$ cat src/rtl/teclado_pkg.sv
// teclado_pkg: shared types and constants for the 4x4 keypad scanner.
// Holds the scanner FSM state encoding, the raw key codes consumed by the
// keypad decoder and the column/row to code mapping.
package teclado_pkg;

    // Scanner FSM states
    typedef enum logic [1:0] {
        SCAN     = 2'd0,
        DEBOUNCE = 2'd1,
        PRESSED  = 2'd2,
        RELEASE  = 2'd3
    } estado_t;

    // Raw key codes: {col[0], col[1], ~row[0], ~row[1]}
    localparam logic [3:0] KEY_1    = 4'b0011;
    localparam logic [3:0] KEY_2    = 4'b1011;
    localparam logic [3:0] KEY_3    = 4'b0111;
    localparam logic [3:0] KEY_A    = 4'b1111;
    localparam logic [3:0] KEY_4    = 4'b0001;
    localparam logic [3:0] KEY_5    = 4'b1001;
    localparam logic [3:0] KEY_6    = 4'b0101;
    localparam logic [3:0] KEY_B    = 4'b1101;
    localparam logic [3:0] KEY_7    = 4'b0010;
    localparam logic [3:0] KEY_8    = 4'b1010;
    localparam logic [3:0] KEY_9    = 4'b0110;
    localparam logic [3:0] KEY_C    = 4'b1110;
    localparam logic [3:0] KEY_STAR = 4'b0000;
    localparam logic [3:0] KEY_0    = 4'b1000;
    localparam logic [3:0] KEY_HASH = 4'b0100;
    localparam logic [3:0] KEY_D    = 4'b1100;

    // Map a (column, row) position of the keypad to its raw key code
    function automatic logic [3:0] col_row_to_code(input logic [1:0] col,
                                                   input logic [1:0] row);
        logic [3:0] code;
        case ({row, col})
            4'b00_00: code = KEY_1;
            4'b00_01: code = KEY_2;
            4'b00_10: code = KEY_3;
            4'b00_11: code = KEY_A;
            4'b01_00: code = KEY_4;
            4'b01_01: code = KEY_5;
            4'b01_10: code = KEY_6;
            4'b01_11: code = KEY_B;
            4'b10_00: code = KEY_7;
            4'b10_01: code = KEY_8;
            4'b10_10: code = KEY_9;
            4'b10_11: code = KEY_C;
            4'b11_00: code = KEY_STAR;
            4'b11_01: code = KEY_0;
            4'b11_10: code = KEY_HASH;
            default:  code = KEY_D;
        endcase
        return code;
    endfunction

endpackage

$ cat src/rtl/sincronizador_2ff.sv
// sincronizador_2ff: parameterized-width two-flop synchronizer for signals
// that arrive asynchronously to clk. Each bit is synchronized independently,
// so multi-bit inputs must tolerate per-bit skew (keypad rows do).
module sincronizador_2ff #(
    parameter int               WIDTH     = 4,
    parameter logic [WIDTH-1:0] RESET_VAL = '0
) (
    input  logic             clk,
    input  logic             rst_n,
    input  logic [WIDTH-1:0] d,
    output logic [WIDTH-1:0] q
);

    logic [WIDTH-1:0] meta_reg;
    logic [WIDTH-1:0] sync_reg;

    // Two-stage capture chain resolving metastability on the first stage
    always_ff @(posedge clk or negedge rst_n) begin
        if (!rst_n) begin
            meta_reg <= RESET_VAL;
            sync_reg <= RESET_VAL;
        end else begin
            meta_reg <= d;
            sync_reg <= meta_reg;
        end
    end

    assign q = sync_reg;

endmodule

$ cat src/rtl/teclado_barrido.sv
// teclado_barrido: 4x4 matrix keypad scanner.
// Drives one column low at a time, reads the synchronized rows, debounces
// press and release, and hands the raw key code plus a one-cycle strobe to
// the keypad decoder. key_held stays high until the release is debounced.
// Optional build macro: TECLADO_REPEAT_EN adds auto-repeat strobes every
// REPEAT_CYCLES cycles while the accepted key remains held.
module teclado_barrido
    import teclado_pkg::*;
#(
    parameter int SCAN_DIV        = 50000,
    parameter int DEBOUNCE_CYCLES = 1000000,
    parameter int REPEAT_CYCLES   = 25000000
) (
    input  logic       clk,
    input  logic       rst_n,
    input  logic [3:0] rows_n,
    output logic [3:0] cols_n,
    output logic [3:0] key_code,
    output logic       key_valid,
    output logic       key_held
);

    localparam int DIV_W = $clog2(SCAN_DIV);
    localparam int DEB_W = $clog2(DEBOUNCE_CYCLES);
    localparam logic [DIV_W-1:0] DIV_LAST = DIV_W'(SCAN_DIV - 1);
    localparam logic [DEB_W-1:0] DEB_LAST = DEB_W'(DEBOUNCE_CYCLES - 1);

    logic [3:0]       rows_s;
    logic             rows_idle;
    logic             scan_tick;
    logic [1:0]       row_low;

    estado_t          state_reg,    state_next;
    logic [1:0]       col_reg,      col_next;
    logic [1:0]       row_reg,      row_next;
    logic [DIV_W-1:0] div_cnt_reg,  div_cnt_next;
    logic [DEB_W-1:0] deb_cnt_reg,  deb_cnt_next;
    logic [3:0]       key_code_reg, key_code_next;
    logic             key_valid_reg, key_valid_next;
    logic             key_held_reg, key_held_next;

`ifdef TECLADO_REPEAT_EN
    localparam int REP_W = $clog2(REPEAT_CYCLES);
    localparam logic [REP_W-1:0] REP_LAST = REP_W'(REPEAT_CYCLES - 1);
    logic [REP_W-1:0] rep_cnt_reg, rep_cnt_next;
`else
    // Repeat interval has no effect in this build; referenced only so the
    // parameter list stays identical across builds.
    logic unused_repeat_cfg;
    assign unused_repeat_cfg = (REPEAT_CYCLES > 0);
`endif

    // Rows idle high (no key) out of reset so nothing is detected spuriously
    sincronizador_2ff #(
        .WIDTH     (4),
        .RESET_VAL (4'b1111)
    ) u_sync_rows (
        .clk   (clk),
        .rst_n (rst_n),
        .d     (rows_n),
        .q     (rows_s)
    );

    assign rows_idle = (rows_s == 4'b1111);
    assign scan_tick = (state_reg == SCAN) && (div_cnt_reg == DIV_LAST);

    // One-hot active-low column drive decoded from the current column
    genvar gi;
    for (gi = 0; gi < 4; gi++) begin : g_cols
        assign cols_n[gi] = (col_reg != 2'(gi));
    end

    // Lowest-index low row wins when several rows are pressed together
    always_comb begin
        row_low = 2'd0;
        for (int i = 3; i >= 0; i--) begin
            if (!rows_s[i]) row_low = 2'(i);
        end
    end

    // Scanner FSM next-state, counters and output register updates
    always_comb begin
        state_next     = state_reg;
        col_next       = col_reg;
        row_next       = row_reg;
        div_cnt_next   = div_cnt_reg;
        deb_cnt_next   = deb_cnt_reg;
        key_code_next  = key_code_reg;
        key_valid_next = 1'b0;
        key_held_next  = key_held_reg;
`ifdef TECLADO_REPEAT_EN
        rep_cnt_next   = rep_cnt_reg;
`endif
        case (state_reg)
            SCAN: begin
                if (scan_tick) begin
                    div_cnt_next = '0;
                    if (rows_idle) begin
                        col_next = col_reg + 2'd1;
                    end else begin
                        row_next   = row_low;
                        state_next = DEBOUNCE;
                    end
                end else begin
                    div_cnt_next = div_cnt_reg + DIV_W'(1);
                end
            end
            DEBOUNCE: begin
                if (rows_s[row_reg]) begin
                    // Press bounced away: resume scanning on the same column
                    deb_cnt_next = '0;
                    state_next   = SCAN;
                end else if (deb_cnt_reg == DEB_LAST) begin
                    deb_cnt_next   = '0;
                    key_code_next  = col_row_to_code(col_reg, row_reg);
                    key_valid_next = 1'b1;
                    key_held_next  = 1'b1;
                    state_next     = PRESSED;
`ifdef TECLADO_REPEAT_EN
                    rep_cnt_next   = '0;
`endif
                end else begin
                    deb_cnt_next = deb_cnt_reg + DEB_W'(1);
                end
            end
            PRESSED: begin
                deb_cnt_next = '0;
                state_next   = RELEASE;
`ifdef TECLADO_REPEAT_EN
                // The PRESSED cycle counts towards the first repeat interval
                rep_cnt_next = rep_cnt_reg + REP_W'(1);
`endif
            end
            RELEASE: begin
                if (!rows_idle) begin
                    deb_cnt_next = '0;
                end else if (deb_cnt_reg == DEB_LAST) begin
                    deb_cnt_next  = '0;
                    key_held_next = 1'b0;
                    col_next      = col_reg + 2'd1;
                    state_next    = SCAN;
                end else begin
                    deb_cnt_next = deb_cnt_reg + DEB_W'(1);
                end
`ifdef TECLADO_REPEAT_EN
                if (rows_idle) begin
                    rep_cnt_next = '0;
                end else if (rep_cnt_reg == REP_LAST) begin
                    rep_cnt_next   = '0;
                    key_valid_next = 1'b1;
                end else begin
                    rep_cnt_next = rep_cnt_reg + REP_W'(1);
                end
`endif
            end
            default: state_next = SCAN;
        endcase
    end

    // State and output registers
    always_ff @(posedge clk or negedge rst_n) begin
        if (!rst_n) begin
            state_reg     <= SCAN;
            col_reg       <= 2'd0;
            row_reg       <= 2'd0;
            div_cnt_reg   <= '0;
            deb_cnt_reg   <= '0;
            key_code_reg  <= 4'b0000;
            key_valid_reg <= 1'b0;
            key_held_reg  <= 1'b0;
`ifdef TECLADO_REPEAT_EN
            rep_cnt_reg   <= '0;
`endif
        end else begin
            state_reg     <= state_next;
            col_reg       <= col_next;
            row_reg       <= row_next;
            div_cnt_reg   <= div_cnt_next;
            deb_cnt_reg   <= deb_cnt_next;
            key_code_reg  <= key_code_next;
            key_valid_reg <= key_valid_next;
            key_held_reg  <= key_held_next;
`ifdef TECLADO_REPEAT_EN
            rep_cnt_reg   <= rep_cnt_next;
`endif
        end
    end

    assign key_code  = key_code_reg;
    assign key_valid = key_valid_reg;
    assign key_held  = key_held_reg;

endmodule

$ cat config.mk
export PLATFORM = asap7
export DESIGN_NAME = teclado_barrido
export DESIGN_NICKNAME = d
export VERILOG_FILES = /design/src/rtl/teclado_pkg.sv /design/src/rtl/sincronizador_2ff.sv /design/src/rtl/teclado_barrido.sv
export SDC_FILE = /design/constraint.sdc
export NUM_CORES = 1
export LEC_CHECK = 0
export BUFFER_PORTS_ARGS = -buffer_cell BUFx3_ASAP7_75t_R
export CAP_MARGIN = 20
export CORE_ASPECT_RATIO = 0.8
export CORE_MARGIN = 1
export CORE_UTILIZATION = 65
export CORNER = BC
export DETAILED_ROUTE_END_ITERATION = 16
export GPL_TIMING_DRIVEN = 0
export PLACE_DENSITY = 0.88
export SETUP_SLACK_MARGIN = 5.0
export SLEW_MARGIN = 0
export SYNTH_ARGS = -nofsm -noshare
export SYNTH_HDL_FRONTEND = slang
export SYNTH_HIERARCHICAL = 1
export SYNTH_MINIMUM_KEEP_SIZE = 0
export SYNTH_SLANG_ARGS = --single-unit
$ cat constraint.sdc
# times in ps, capacitances in fF
create_clock -name clk -period 450 [get_ports clk]
set_input_delay 90 -clock clk [delete_from_list [all_inputs] [get_ports clk]]
set_output_delay 90 -clock clk [all_outputs]
set_load 1 [all_outputs]
# After elaboration in Yosys (flattened, before gate mapping)
# Memories as Yosys holds them, arrays and structs flattened. A register that Yosys moved wholly into a read port is not among the register bits.
# Index checks and enable logic that the tools add are counted.
# W data, S select, Z words.
[classes] bitwise_logic=2 n_mux=31 n_reduce_logical=12 n_eq_ne=17 addsub=3 magnitude_cmp=1
[ops] op="$mux W20" n=3
[ops] op="$pmux W20 S3" n=1
[ops] op="$mux W2" n=14
[ops] op="$add A20 B1 Y20 const B" n=1
[ops] op="$eq A20 B20 Y1 const B" n=1
[ops] op="$ne A2 B2 Y1 const B" n=9
[ops] op="$add A16 B1 Y16 const B" n=1
[ops] op="$eq A16 B16 Y1 const B" n=1
[ops] op="$mux W16" n=1
[ops] op="$reduce_and A5 Y1" n=3
[ops] op="$mux W1" n=8
[ops] op="$pmux W2 S4" n=1
[ops] op="$reduce_and A3 Y1" n=2
[ops] op="$reduce_bool A2 Y1" n=3
[ops] op="$eq A2 B2 Y1 const B" n=2
[ops] op="$eq A4 B4 Y1 const B" n=1
[ops] op="$pmux W2 S2" n=1
[ops] op="$lt A2 B3 Y1 const B" n=1
[ops] op="$ne A3 B3 Y1 const B" n=1
[ops] op="$reduce_bool A3 Y1" n=1
[ops] op="$add A2 B1 Y2 const B" n=1
[ops] op="$bmux W1 S2" n=1
[ops] op="$eq A2 B1 Y1 const B" n=1
[ops] op="$logic_not A2 Y1" n=1
[ops] op="other kinds (5)" n=6
[totals] memories=1 romBits=64 register_bits=52 in_bits=6 out_inout_bits=10
[memory_table] memory="(no name shown)" depth=16 width=4 read_ports=1 rd_ports_with_merged_regs=1 write_ports=0 line_no="teclado_pkg.sv:36" text="case ({row, col})"

# Logic depth before layout (Yosys ltp)
# Gate-level depths: netlist of run 1.
[depth] word_depth=4 mapped_depth=7

# Cells and area by module
# The synthesis of run 1 kept the hierarchy.
[modules_own_cells] module="teclado_barrido" instances=1 cells_per_inst=263 seq_area_each_um2=18.196 area_per_inst_um2=39.235
[modules_own_cells] module="sincronizador_2ff" instances=1 cells_per_inst=17 seq_area_each_um2=3.033 area_per_inst_um2=3.660

# Worst setup path after synthesis of run 1
# No wires, ideal clock.
[synth_path] path_type="register -> register" start="register deb_cnt_reg[8]" end="register deb_cnt_reg[17]" arrival_ps=212.5 n_path_buf=0 stages_incl_launch_ff=6 setup_time_ps=14.6 required_time_ps=435.4 synth_period_minus_slack_ps=227.1 slack_ps=222.9 path_cell_list="DFFASRHQNx1 -> OR5x1 -> OR5x2 -> OR4x1 -> XOR2x2 -> AND2x4"
[synth_between] elab_chain_cells=4 word_cells_on_any_way=6 cone_classes="add/sub (1); eq/ne (1); mux (4)"
[synth_rtl] element="from (decl)" line_no="teclado_barrido.sv:37" text="logic [DEB_W-1:0] deb_cnt_reg, deb_cnt_next;"
[synth_rtl] element="from (signal assigned)" line_no="teclado_barrido.sv:179" text="deb_cnt_reg <= deb_cnt_next;"
[synth_rtl] element="$add A20 B1 Y20 / $eq A20 B20 Y1 (equally long branches)"
[synth_rtl] element="$mux W20 (*)" line_no="teclado_barrido.sv:113, teclado_barrido.sv:137"
[synth_rtl] element="$mux W20, on equally long branches" line_no="teclado_barrido.sv:135, teclado_barrido.sv:109"
[synth_rtl] element="$pmux W20 S3 (*)" line_no="teclado_barrido.sv:94" text="case (state_reg)"
# Every way passes the cells marked *; elsewhere a longest branch is shown, timed or not.
# A chain may end at the register's enable or synchronous reset.

# Worst setup path after layout of run 1
[layout_path] start="register col_reg[0]" end="output port cols_n[2]"
[layout_between] elab_chain_cells=1
[layout_rtl] element="from (decl)" line_no="teclado_barrido.sv:34" text="logic [1:0] col_reg, col_next;"
[layout_rtl] element="from (signal assigned)" line_no="teclado_barrido.sv:176" text="col_reg <= col_next;"
[layout_rtl] element="$ne A2 B2 Y1" line_no="teclado_barrido.sv:70" text="assign cols_n[gi] = (col_reg != 2'(gi));"
[layout_rtl] element="to (decl)" line_no="teclado_barrido.sv:17" text="output logic [3:0] cols_n,"
# No other way between the ends.

==> flow_summary.rst, run 1 <==
.. list-table::
   :header-rows: 1

   * - Metric
     - Value
   * - Seq pwr share
     - between 50% and 60%
   * - Cts hold-fix bufs
     - 0
   * - Outcome
     - completed
   * - Final ANT Viol Nets
     - 0
   * - Switching power
     - 0.0000708 W
   * - Share of the clock period used by the worst path
     - 55.1%
   * - CTS sink count
     - 56
   * - Global-route layer with the greatest usage
     - M2
   * - Worst-path fanout max
     - 5
   * - Proportion of power drawn by combinational gates
     - 5.7%
   * - Max_slew headroom
     - approximately 55%
   * - Number of instances in the synthesized netlist
     - 280
   * - Cts bufs inserted
     - 5
   * - Root Buffer
     - BUFx2
   * - Multi-input gate area
     - 19.1 µm²
   * - Fin nets
     - 362
   * - Type of the setup path with the least slack
     - flip-flop to output port
   * - Buffers on Ports
     - 15
   * - Count of endpoints failing hold in the final timing report
     - 0
   * - Clock network fraction of total power
     - 41.5%
   * - Area of the core region
     - 63.3 µm²
   * - Main combinational cell family by area after synthesis
     - simple AND/OR/NAND/NOR gates
   * - Simple-gate area share of the yosys netlist
     - 27.6%
   * - Ant. Diodes
     - 0
   * - Achievable Freq
     - between 4 and 5 GHz
   * - Detailed-route via count
     - 2705
   * - First-pass iteration count of the detailed router
     - 4
   * - Number of max-slew violations in the final report
     - 0
   * - Switching power share of the total
     - roughly 33%
   * - Wire length of the first global-routing pass
     - 1080 µm
   * - Area occupied by registers
     - 21.2 µm²
   * - Compound-gate portion of the synthesized area
     - 11.4%
   * - Boundary pin count
     - 16
   * - Die Wd
     - 11.1 µm
   * - Number of buffers inserted by post-CTS setup repair
     - 0
   * - Setup violations, final
     - 0
   * - Maximum number of pins on one net before global-route repair
     - 57
   * - Final core occ
     - 77.1%
   * - Path type of the worst min-delay path
     - flip-flop to flip-flop
   * - Count of unresolved DRC violations after routing
     - 0
   * - Area added between synthesis and finish
     - 13.8%
   * - Xor and xnor area share after synthesis
     - approximately 5.6%
   * - GR Layer Usage M2
     - between 20% and 30%
   * - Grt total ovfl
     - 0
   * - Filler cells
     - 306
   * - M3 usage
     - between 10 and 15%
   * - Buffers from clock root to sink, at most
     - 2
   * - Internal power
     - 0.000143 W
   * - Peak supply drop
     - 1.46 mV
   * - H-tree lvl count
     - 2
   * - Average cell area after synthesis
     - between 0.15 and 0.2 µm²
   * - Arrival time worst endpoint
     - ~160 ps
   * - Via count of the first global-routing pass
     - 2376
   * - Worst slew pin tran
     - 144 ps
   * - Post-synthesis instance area
     - 42.9 µm²
   * - Overall fraction of global-route tracks in use
     - 8.00%
   * - Max reg flops
     - 20
   * - Synthesized-area fraction occupied by adder cells
     - 0%
   * - GPL Wtd Cong
     - 0.592
   * - Yosys warning count
     - 33
   * - Die area
     - 103 µm²
   * - Sum of routed wire length over all layers
     - between 600 and 700 µm
   * - Resized cells post-CTS
     - 0
   * - Clock insertion delay at the later pin of the skew report
     - approximately 44 ps
   * - RSZ-0062 raised after global routing
     - no
   * - Leakage power of the design
     - 23.4 nW
   * - Post-synth cell types
     - 40
   * - Post-synthesis register bit count
     - between 50 and 60
   * - Number of max-cap violations
     - 0
   * - Slack of the critical path
     - 202 ps
   * - Cell area reported after detailed placement
     - 48.1 µm²
   * - Starting DRT DRC Count
     - 102
   * - CTS tree
     - done
   * - Clock period minus final worst setup slack
     - between 200 and 250 ps
   * - Ratio of routed vias to standard cells
     - 6.61
   * - Initial core utilization
     - about two thirds
   * - Category of the worst setup path capture point
     - output port
   * - Average wire per standard cell
     - 1.58 µm
   * - Clock slew seen by the registers of the worst setup and hold paths
     - between 30 and 40 ps
   * - Fraction of layout cells with a size suffix above 1
     - between 20 and 25%
   * - Clock skew after layout
     - 4.68 ps
   * - Startpoint types
     - flip-flop
   * - Detailed-placement wirelength estimate
     - 485 µm
   * - Areal power density over the cells
     - roughly 4400 nW/µm²
   * - Post-Route Setup TNS
     - 0 ps
   * - Routing usage on M4
     - 2.16%
   * - Final instance area
     - 48.8 µm²
   * - Die H
     - 9.27 µm
   * - Required arrival time at the worst endpoint
     - 360 ps
   * - Sequential fraction of the synthesis area
     - 49.5%
   * - Row count
     - 26
   * - Setup slack at placement
     - 213 ps
-- placed cells by master, fill, tap and decap left out, drive strengths merged --
master     synthesis  final
AND2              10     10
AND3              20     20
AND4              10     10
AND5               4      4
AO21               7      7
AO211              1      1
AO22               1      1
AO221              2      2
AO32               1      1
AOI21              8      8
AOI211             1      1
AOI22              2      2
BUF                8     29
DFFASRHQN         56     56
INV               37     39
NAND2             23     23
NAND3              2      2
NOR2               7      7
NOR3               2      2
OA21               2      2
OA211              4      4
OA22               1      1
OA31               2      2
OAI21              6      6
OAI22              1      1
OR2               12     12
OR3               18     18
OR4               11     11
OR5                4      4
TIEHI              2     56
XNOR2              9      9
XOR2               6      6
-- cell usage after synthesis, drive strengths merged --
master | number | area, µm²
AND5 | 4 | 0.467
NOR3 | 2 | 0.321
OA22 | 1 | 0.146
OR3 | 18 | 1.57
OA211 | 4 | 0.467
AO22 | 1 | 0.131
OAI22 | 1 | 0.146
XOR2 | 6 | 0.962
TIEHI | 2 | 0.0875
NAND3 | 2 | 0.321
NOR2 | 7 | 0.612
AO32 | 1 | 0.117
AOI22 | 2 | 0.292
AND3 | 20 | 1.76
INV | 37 | 1.85
AO221 | 2 | 0.292
AO211 | 1 | 0.233
AOI21 | 8 | 0.933
AND4 | 10 | 1.02
OR2 | 12 | 1.11
BUF | 8 | 0.598
DFFASRHQN | 56 | 21.2
AOI211 | 1 | 0.175
AND2 | 10 | 0.991
XNOR2 | 9 | 1.46
OR4 | 11 | 1.15
OA31 | 2 | 0.437
OR5 | 4 | 0.481
AO21 | 7 | 0.612
NAND2 | 23 | 2.01
OA21 | 2 | 0.204
OAI21 | 6 | 0.700
-- metrics by stage --
| step | hold slack [ps] | std cells | total power (W) |
|---|---|---|---|
| detailed placement | 34.6 | 401 | 0.000128 |
| CTS | 32.5 | 409 | 0.000215 |
| global route | 33.5 | 409 | 0.000221 |
| global placement | 34.4 | 401 | 0.000128 |
| floorplan | 34.3 | 334 | 0.000123 |
| finish | 31.8 | 409 | 0.000213 |
-- final timing paths --
check,slack [ps],start,cells after the start,endpoint
max,202,col_reg[0]$_DFFE_PN0P_,3,cols_n[2]
min,32,u_sync_rows/meta_reg[0]$_DFF_PN1_,1,u_sync_rows/q[0]$_DFF_PN1_
max reg2reg,203,deb_cnt_reg[8]$_DFFE_PN0P_,5,deb_cnt_reg[17]$_DFFE_PN0P_
min reg2reg,32,u_sync_rows/meta_reg[0]$_DFF_PN1_,1,u_sync_rows/q[0]$_DFF_PN1_
max in group asynchronous,340,rst_n,1,u_sync_rows/q[2]$_DFF_PN1_
min in group asynchronous,58,rst_n,1,deb_cnt_reg[17]$_DFFE_PN0P_
-- layout make-up --
| class | count | area share [%] |
|---|---|---|
| flip-flops and latches | 56 | 43.5 |
| multi-input cells | 177 | 39.2 |
| tie cells | 56 | 5.02 |
| inverters | 37 | 3.79 |
| well taps | 52 | 3.11 |
| repair buffers | 15 | 2.69 |
| plain buffers | 8 | 1.22 |
| clock buffers | 6 | 1.11 |
| clock inverters | 2 | 0.359 |
-- cell families (layout without fill, tap and decap cells) --
kind of cell,count (synthesis),count (layout)
other,2,56
buffers and inverters,45,68
and+or+nand+nor,123,123
xor gates and xnor gates,15,15
AOI/OAI and AO/OA,39,39
DFF,56,56
-- layer usage --
| metal | routed length [µm] | vias up |
|---|---|---|
| M3 | 295 | 170 |
| M6 | 0 | 0 |
| M1 | - | 1053 |
| M5 | 8 | 0 |
| M2 | 264 | 1473 |
| M4 | 76 | 9 |
| M7 | 0 | - |
-- worst max-delay path, cell delays in order, from the launching register on --
cell	delay [ps]
DFFASRHQNx1	58
INVx1	22
OR2x2	22
BUFx3	12
-- power by group through the flow --
stage	clock [W]	sequential [W]	combinational [W]
floorplan	0	0.000116	0.00000682
global placement	0	0.000116	0.0000119
detailed placement	0	0.000116	0.0000120
CTS	0.0000899	0.000113	0.0000120
global route	0.0000949	0.000113	0.0000131
finish	0.0000885	0.000113	0.0000122
Power figures use the tool's default switching activity.
==> run 2, diff against run 1 <==
Settings changed: CORE_UTILIZATION 65 to 61, PLACE_DENSITY 0.88 to 0.83.
Clock period 450 ps to 260 ps, I/O delays scaled along.
==> flow_summary.rst, run 2 (synthesis gave the netlist of run 1 again) <==
.. list-table::
   :header-rows: 1

   * - Metric
     - Value
   * - Type of the setup path with the least slack
     - flip-flop to flip-flop
   * - Ratio of routed vias to standard cells
     - 6.76 (+2.3%)
   * - Worst hold stages
     - 1 (unchanged)
   * - Die H
     - 9.50 µm (+2.5%)
   * - RSZ-0062 raised after global routing
     - no
   * - Die Wd
     - 11.4 µm (+2.6%)
   * - Achievable Freq
     - between 4 and 5 GHz
   * - Most frequent cells in the layout
     - 56 x DFFASRHQNx1, 56 x TIEHIx1, 29 x INVx1
   * - Setup violations, final
     - 0 (unchanged)
   * - Hold slack
     - 3.46 ps (-28.3 ps)
   * - Count of endpoints failing hold in the final timing report
     - 0 (unchanged)
   * - Wire length of the first global-routing pass
     - 1130 µm (+4.5%)
   * - Final core occ
     - 71.7% (-5.3 points)
   * - Worst-path fanout max
     - 7 (+2)
   * - Fraction of layout cells with a size suffix above 1
     - 24.7% (-0.21 points)
   * - Area of the core region
     - 68.1 µm² (+7.6%)
   * - Overall fraction of global-route tracks in use
     - 8.12% (+0.12 points)
   * - Sum of routed wire length over all layers
     - 672 µm (+4.2%)
   * - Number of buffers inserted by post-CTS setup repair
     - 0 (unchanged)
   * - Fin nets
     - 362 (unchanged)
   * - Row count
     - 27 (+3.8%)
   * - Leakage power of the design
     - 23.4 nW (about the same)
   * - CTS tree
     - done
   * - Path type of the worst min-delay path
     - input port to flip-flop
   * - Outcome
     - completed
   * - Arrival time worst endpoint
     - 276 ps (+118 ps)
   * - Count of placed standard cells in the final layout, fillers left out
     - 410 (+0.24%)
   * - Clock skew after layout
     - 4.82 ps (+0.146 ps)
   * - Highest metal layer with signal wires
     - M5
   * - Worst slew pin tran
     - 143 ps (-0.985 ps)
   * - Root Buffer
     - BUFx2
   * - Final ANT Viol Nets
     - 0 (unchanged)
   * - Initial core utilization
     - 63.0% (-4.8 points)
   * - First-pass iteration count of the detailed router
     - 4 (unchanged)
   * - M4 Wirelength
     - 80 µm (+5.3%)
   * - Total power draw
     - 0.000372 W (+75%)
   * - Detailed-route via count
     - 2773 (+2.5%)
   * - Category of the worst setup path capture point
     - flip-flop
   * - Cts bufs inserted
     - 5 (unchanged)
   * - Inst Count DP
     - 403 (+0.50%)
   * - Buffers on Ports
     - 15 (unchanged)
   * - Buffers from clock root to sink, at most
     - 2 (unchanged)
   * - Clock period minus final worst setup slack
     - 244 ps
   * - M3 wire len
     - 316 µm (+7.1%)
   * - Die area
     - 108 µm² (+5.2%)
   * - Required arrival time at the worst endpoint
     - 292 ps (-68 ps)
   * - Areal power density over the cells
     - 7620 nW/µm² (+74%)
   * - H-tree lvl count
     - 2 (unchanged)
   * - Clock slew seen by the registers of the worst setup and hold paths
     - 35 ps (-2 ps)
   * - Post-Route Setup TNS
     - 0 ps (unchanged)
   * - Crit path largest cell delay
     - 61 ps (+3 ps)
   * - Boundary pin count
     - 16 (unchanged)
   * - Resized cells post-CTS
     - 0 (unchanged)
   * - Clock insertion delay at the later pin of the skew report
     - 43 ps (about the same)
   * - Library cell contributing the largest single delay on the critical path
     - DFFASRHQNx1
   * - Average wire per standard cell
     - 1.64 µm (+3.9%)
   * - Grt total ovfl
     - 0 (unchanged)
   * - Detailed-placement wirelength estimate
     - 499 µm (+2.9%)
   * - Ant. Diodes
     - 0 (unchanged)
   * - CTS sink count
     - 56 (unchanged)
   * - GPL Wtd Cong
     - 0.610 (+3.2%)
   * - Share of the clock period used by the worst path
     - 93.9%
   * - Number of max-cap violations
     - 0 (unchanged)
   * - Startpoint types
     - flip-flop
   * - Area added between synthesis and finish
     - 13.9%
   * - Maximum number of pins on one net before global-route repair
     - 57 (unchanged)
   * - Wire length on M2
     - 269 µm (+1.9%)
   * - Cts hold-fix bufs
     - 0 (unchanged)
   * - Count of unresolved DRC violations after routing
     - 0 (unchanged)
   * - Ordered list of cells on the worst path
     - OR5x1, OR5x2, OR4x1, XOR2x2, AND2x4
   * - Peak supply drop
     - 2.85 mV (+95%)
   * - Max reg flops
     - 20 (unchanged)
   * - Path depth of the worst reg2reg path
     - 5 (unchanged)
   * - Starting DRT DRC Count
     - 150 (+47%)
   * - Max_slew headroom
     - 55.4% (+0.31 points)
   * - Number of max-slew violations in the final report
     - 0 (unchanged)
   * - Via count of the first global-routing pass
     - 2514 (+5.8%)
==> run 2: layout make-up <==
| type | count | area, µm² |
|---|---|---|
| Tie cell | 56 | 2.45 |
| Fill cell | 366 | 19.2 |
| Clock buffer | 7 | 0.714 |
| Buffer | 8 | 0.598 |
| Multi-Input combinational cell | 177 | 19.1 |
| Tap cell | 54 | 1.57 |
| Timing Repair Buffer | 15 | 1.31 |
| Sequential cell | 56 | 21.2 |
| Inverter | 37 | 1.85 |
==> run 2: path summary, 6_finish.rpt <==
path                                                        start                                end  slack (ps)
min in group asynchronous                                   rst_n        deb_cnt_reg[19]$_DFFE_PN0P_          21
worst min-delay path                                    rows_n[2]  u_sync_rows/meta_reg[2]$_DFF_PN1_           3
worst max register to register         deb_cnt_reg[8]$_DFFE_PN0P_        deb_cnt_reg[17]$_DFFE_PN0P_          16
worst min register to register  u_sync_rows/meta_reg[3]$_DFF_PN1_         u_sync_rows/q[3]$_DFF_PN1_          35
max in group asynchronous                                   rst_n         u_sync_rows/q[1]$_DFF_PN1_         181
worst max-delay path                   deb_cnt_reg[8]$_DFFE_PN0P_        deb_cnt_reg[17]$_DFFE_PN0P_          16
==> run 2: per-layer routing <==
layer / vias up / track usage (%)
M1: 1051 / -
M5: 0 / 1.43
M4: 8 / 2.29
M3: 182 / 15.4
M6: 0 / 0
M2: 1532 / 20.7
M7: - / 0
==> run 2: where the power goes <==
part / switching [W] / internal [W]
combinational: 0.0000175 / 0.00000365
clock: 0.0000953 / 0.0000611
sequential: 0.00000190 / 0.000193
total: 0.000115 / 0.000258
==> run 2: through the flow <==
stage,setup WS [ps],area (µm²)
finish,15.8,48.9
global route,12.3,48.9
CTS,17.7,48.9
detailed placement,21.9,48.1
global placement,23.3,48.1
floorplan,32.9,45.3
==> run 2: worst max-delay path, delay by kind of cell (launching register included) <==
| kind | cells | cell delay (ps) |
|---|---|---|
| flip-flops | 1 | 60 |
| AND/OR/NAND/NOR | 4 | 142 |
| XOR/XNOR | 1 | 29 |
==> run 3, diff against run 2 <==
Settings changed: CORE_ASPECT_RATIO 0.8 to unset, GPL_ROUTABILITY_DRIVEN set to 0.
==> flow_summary.rst, run 3 (synthesis gave the netlist of run 1 again) <==
.. list-table::
   :header-rows: 1

   * - Metric
     - Value
   * - Area added between synthesis and finish
     - 14.5%
   * - Buffers on Ports
     - 15 (unchanged)
   * - Leakage power of the design
     - 23.5 nW (+0.21%)
   * - GR Layer Usage M2
     - 18.5% (-2.2 points)
   * - Crit path largest cell delay
     - 61 ps (about the same)
   * - Clock period minus final worst setup slack
     - 246 ps (+1.57 ps)
   * - CTS tree
     - done
   * - Seq pwr share
     - 51.4% (-0.9 points)
   * - Max reg flops
     - 20 (unchanged)
   * - Total power draw
     - 0.000379 W (+1.8%)
   * - Number of max-cap violations
     - 0 (unchanged)
   * - Global-route layer with the greatest usage
     - M2
   * - Final ANT Viol Nets
     - 0 (unchanged)
   * - Switching power share of the total
     - 31.3% (+0.57 points)
   * - Area of the core region
     - 67.4 µm² (-1.1%)
   * - Die H
     - 10.4 µm (+9.3%)
   * - Peak supply drop
     - 3.08 mV (+8.3%)
   * - Row count
     - 30 (+11%)
   * - Clock insertion delay at the later pin of the skew report
     - 44 ps (about the same)
   * - Category of the worst setup path capture point
     - flip-flop
   * - RSZ-0062 raised after global routing
     - no
   * - Switching power
     - 0.000119 W (+3.6%)
   * - First-pass iteration count of the detailed router
     - 3 (-1)
   * - Wire length of the first global-routing pass
     - 1160 µm (+2.1%)
   * - Fin nets
     - 362 (unchanged)
   * - Max_slew headroom
     - 58.8% (+3.3 points)
   * - Die area
     - 108 µm² (-0.20%)
   * - Initial core utilization
     - 63.7% (+0.69 points)
   * - Share of the clock period used by the worst path
     - 94.5% (+0.60 points)
   * - Required arrival time at the worst endpoint
     - 292 ps (about the same)
   * - Library cell contributing the largest single delay on the critical path
     - DFFASRHQNx1
   * - Boundary pin count
     - 16 (unchanged)
   * - Startpoint of the most critical hold path
     - rows_n[3]
   * - Ordered list of cells on the worst path
     - OR5x1, OR5x2, OR4x1, XOR2x2, AND2x4
   * - Clock slew seen by the registers of the worst setup and hold paths
     - 36 ps (about the same)
   * - Count of unresolved DRC violations after routing
     - 0 (unchanged)
   * - Detailed-placement wirelength estimate
     - 502 µm (+0.50%)
   * - Setup violations, final
     - 0 (unchanged)
   * - Path type of the worst min-delay path
     - input port to flip-flop
   * - Cts bufs inserted
     - 5 (unchanged)
   * - Worst flop-to-flop path startpoint
     - deb_cnt_reg[8]$_DFFE_PN0P_
   * - Buffers from clock root to sink, at most
     - 2 (unchanged)
   * - Ant. Diodes
     - 0 (unchanged)
   * - M3 usage
     - 16.8% (+1.4 points)
   * - Count of endpoints failing hold in the final timing report
     - 0 (unchanged)
   * - Resized cells post-CTS
     - 0 (unchanged)
   * - Root Buffer
     - BUFx2
   * - Maximum number of pins on one net before global-route repair
     - 57 (unchanged)
   * - Clock network fraction of total power
     - 43.0% (+1.0 points)
   * - Proportion of power drawn by combinational gates
     - 5.6% (about the same)
   * - Starting DRT DRC Count
     - 55 (-63%)
   * - Arrival time worst endpoint
     - 278 ps (+2 ps)
   * - Areal power density over the cells
     - 7720 nW/µm² (+1.3%)
   * - Cts hold-fix bufs
     - 0 (unchanged)
   * - Worst-path fanout max
     - 7 (unchanged)
   * - Routing usage on M4
     - 2.16% (-0.13 points)
   * - Startpoint types
     - flip-flop
   * - Most frequent cells in the layout
     - 56 x DFFASRHQNx1, 56 x TIEHIx1, 29 x INVx1
   * - Internal power
     - 0.000260 W (+0.94%)
   * - CTS sink count
     - 56 (unchanged)
   * - Grt total ovfl
     - 0 (unchanged)
   * - H-tree lvl count
     - 2 (unchanged)
   * - Sum of routed wire length over all layers
     - 676 µm (+0.60%)
   * - Overall fraction of global-route tracks in use
     - 8.04% (-0.079 points)
   * - Type of the setup path with the least slack
     - flip-flop to flip-flop
   * - Ratio of routed vias to standard cells
     - 6.58 (-2.7%)
   * - Die Wd
     - 10.4 µm (-8.7%)
   * - Worst setup path start
     - deb_cnt_reg[8]$_DFFE_PN0P_
   * - Fraction of layout cells with a size suffix above 1
     - 24.9% (+0.21 points)
   * - Final core occ
     - 72.9% (+1.2 points)
   * - Achievable Freq
     - 4.07 GHz (-0.64%)
   * - Worst slew pin tran
     - 132 ps (-10.7 ps)
   * - Via count of the first global-routing pass
     - 2536 (+0.88%)
   * - Outcome
     - completed
   * - Average wire per standard cell
     - 1.62 µm (-1.1%)
   * - Clock skew after layout
     - 4.81 ps (-0.00794 ps)
   * - Number of max-slew violations in the final report
     - 0 (unchanged)
   * - Detailed-route via count
     - 2745 (-1.0%)
   * - Number of buffers inserted by post-CTS setup repair
     - 0 (unchanged)
   * - Post-Route Setup TNS
     - 0 ps (unchanged)
==> run 3: cell types whose count changed in the layout (fill, tap and decap cells not counted) <==
cell	delta
INVx3	+1
==> run 3: cell type report <==
class	count	area, µm²
Buffer	8	0.598
Clock buffer	7	0.714
Clock inverter	1	0.0729
Fill cell	347	18.3
Inverter	37	1.85
Multi-Input combinational cell	177	19.1
Sequential cell	56	21.2
Tap cell	60	1.75
Tie cell	56	2.45
Timing Repair Buffer	15	1.31
==> run 3: worst max-delay path: cells and delay by family (launching register included) <==
family           cells  cell delay, ps
flip-flops           1              61
XOR/XNOR             1              29
AND/OR/NAND/NOR      4             142
==> run 3: routing by layer <==
metal | wire (µm) | share of wire [%] | up-vias
M1 | - | - | 1053
M2 | 252 | 37 | 1526
M7 | 0 | 0 | -
M5 | 8 | 1.2 | 0
M3 | 353 | 52 | 154
M4 | 61 | 9.0 | 12
M6 | 0 | 0 | 0
==> run 3: through the flow <==
step,cell area [µm²],instances,hold slack (ps),setup slack (ps)
after floorplan,45.3,334,26.2,32.9
after global placement,48.3,409,34.3,24.0
after detailed placement,48.3,409,34.5,22.6
after CTS,49.1,417,2.78,16.5
after global routing,49.1,417,0.436,11.8
final,49.1,417,3.29,14.2
==> run 3: worst paths after layout <==
check / to / depth (start not counted) / slack (ps)
min in group asynchronous: deb_cnt_reg[14]$_DFFE_PN0P_ / 1 / 23
min: u_sync_rows/meta_reg[3]$_DFF_PN1_ / 1 / 3
max: deb_cnt_reg[17]$_DFFE_PN0P_ / 5 / 14
min reg2reg: u_sync_rows/q[2]$_DFF_PN1_ / 1 / 35
max in group asynchronous: u_sync_rows/meta_reg[0]$_DFF_PN1_ / 1 / 181
max reg2reg: deb_cnt_reg[17]$_DFFE_PN0P_ / 5 / 14
==> run 3: power by group through the flow <==
stage	clock, W	combinational, W	sequential, W
CTS	0.000164	0.0000210	0.000195
global route	0.000172	0.0000228	0.000195
global placement	0	0.0000207	0.000201
floorplan	0	0.0000118	0.000201
detailed placement	0	0.0000210	0.000201
finish	0.000163	0.0000212	0.000195
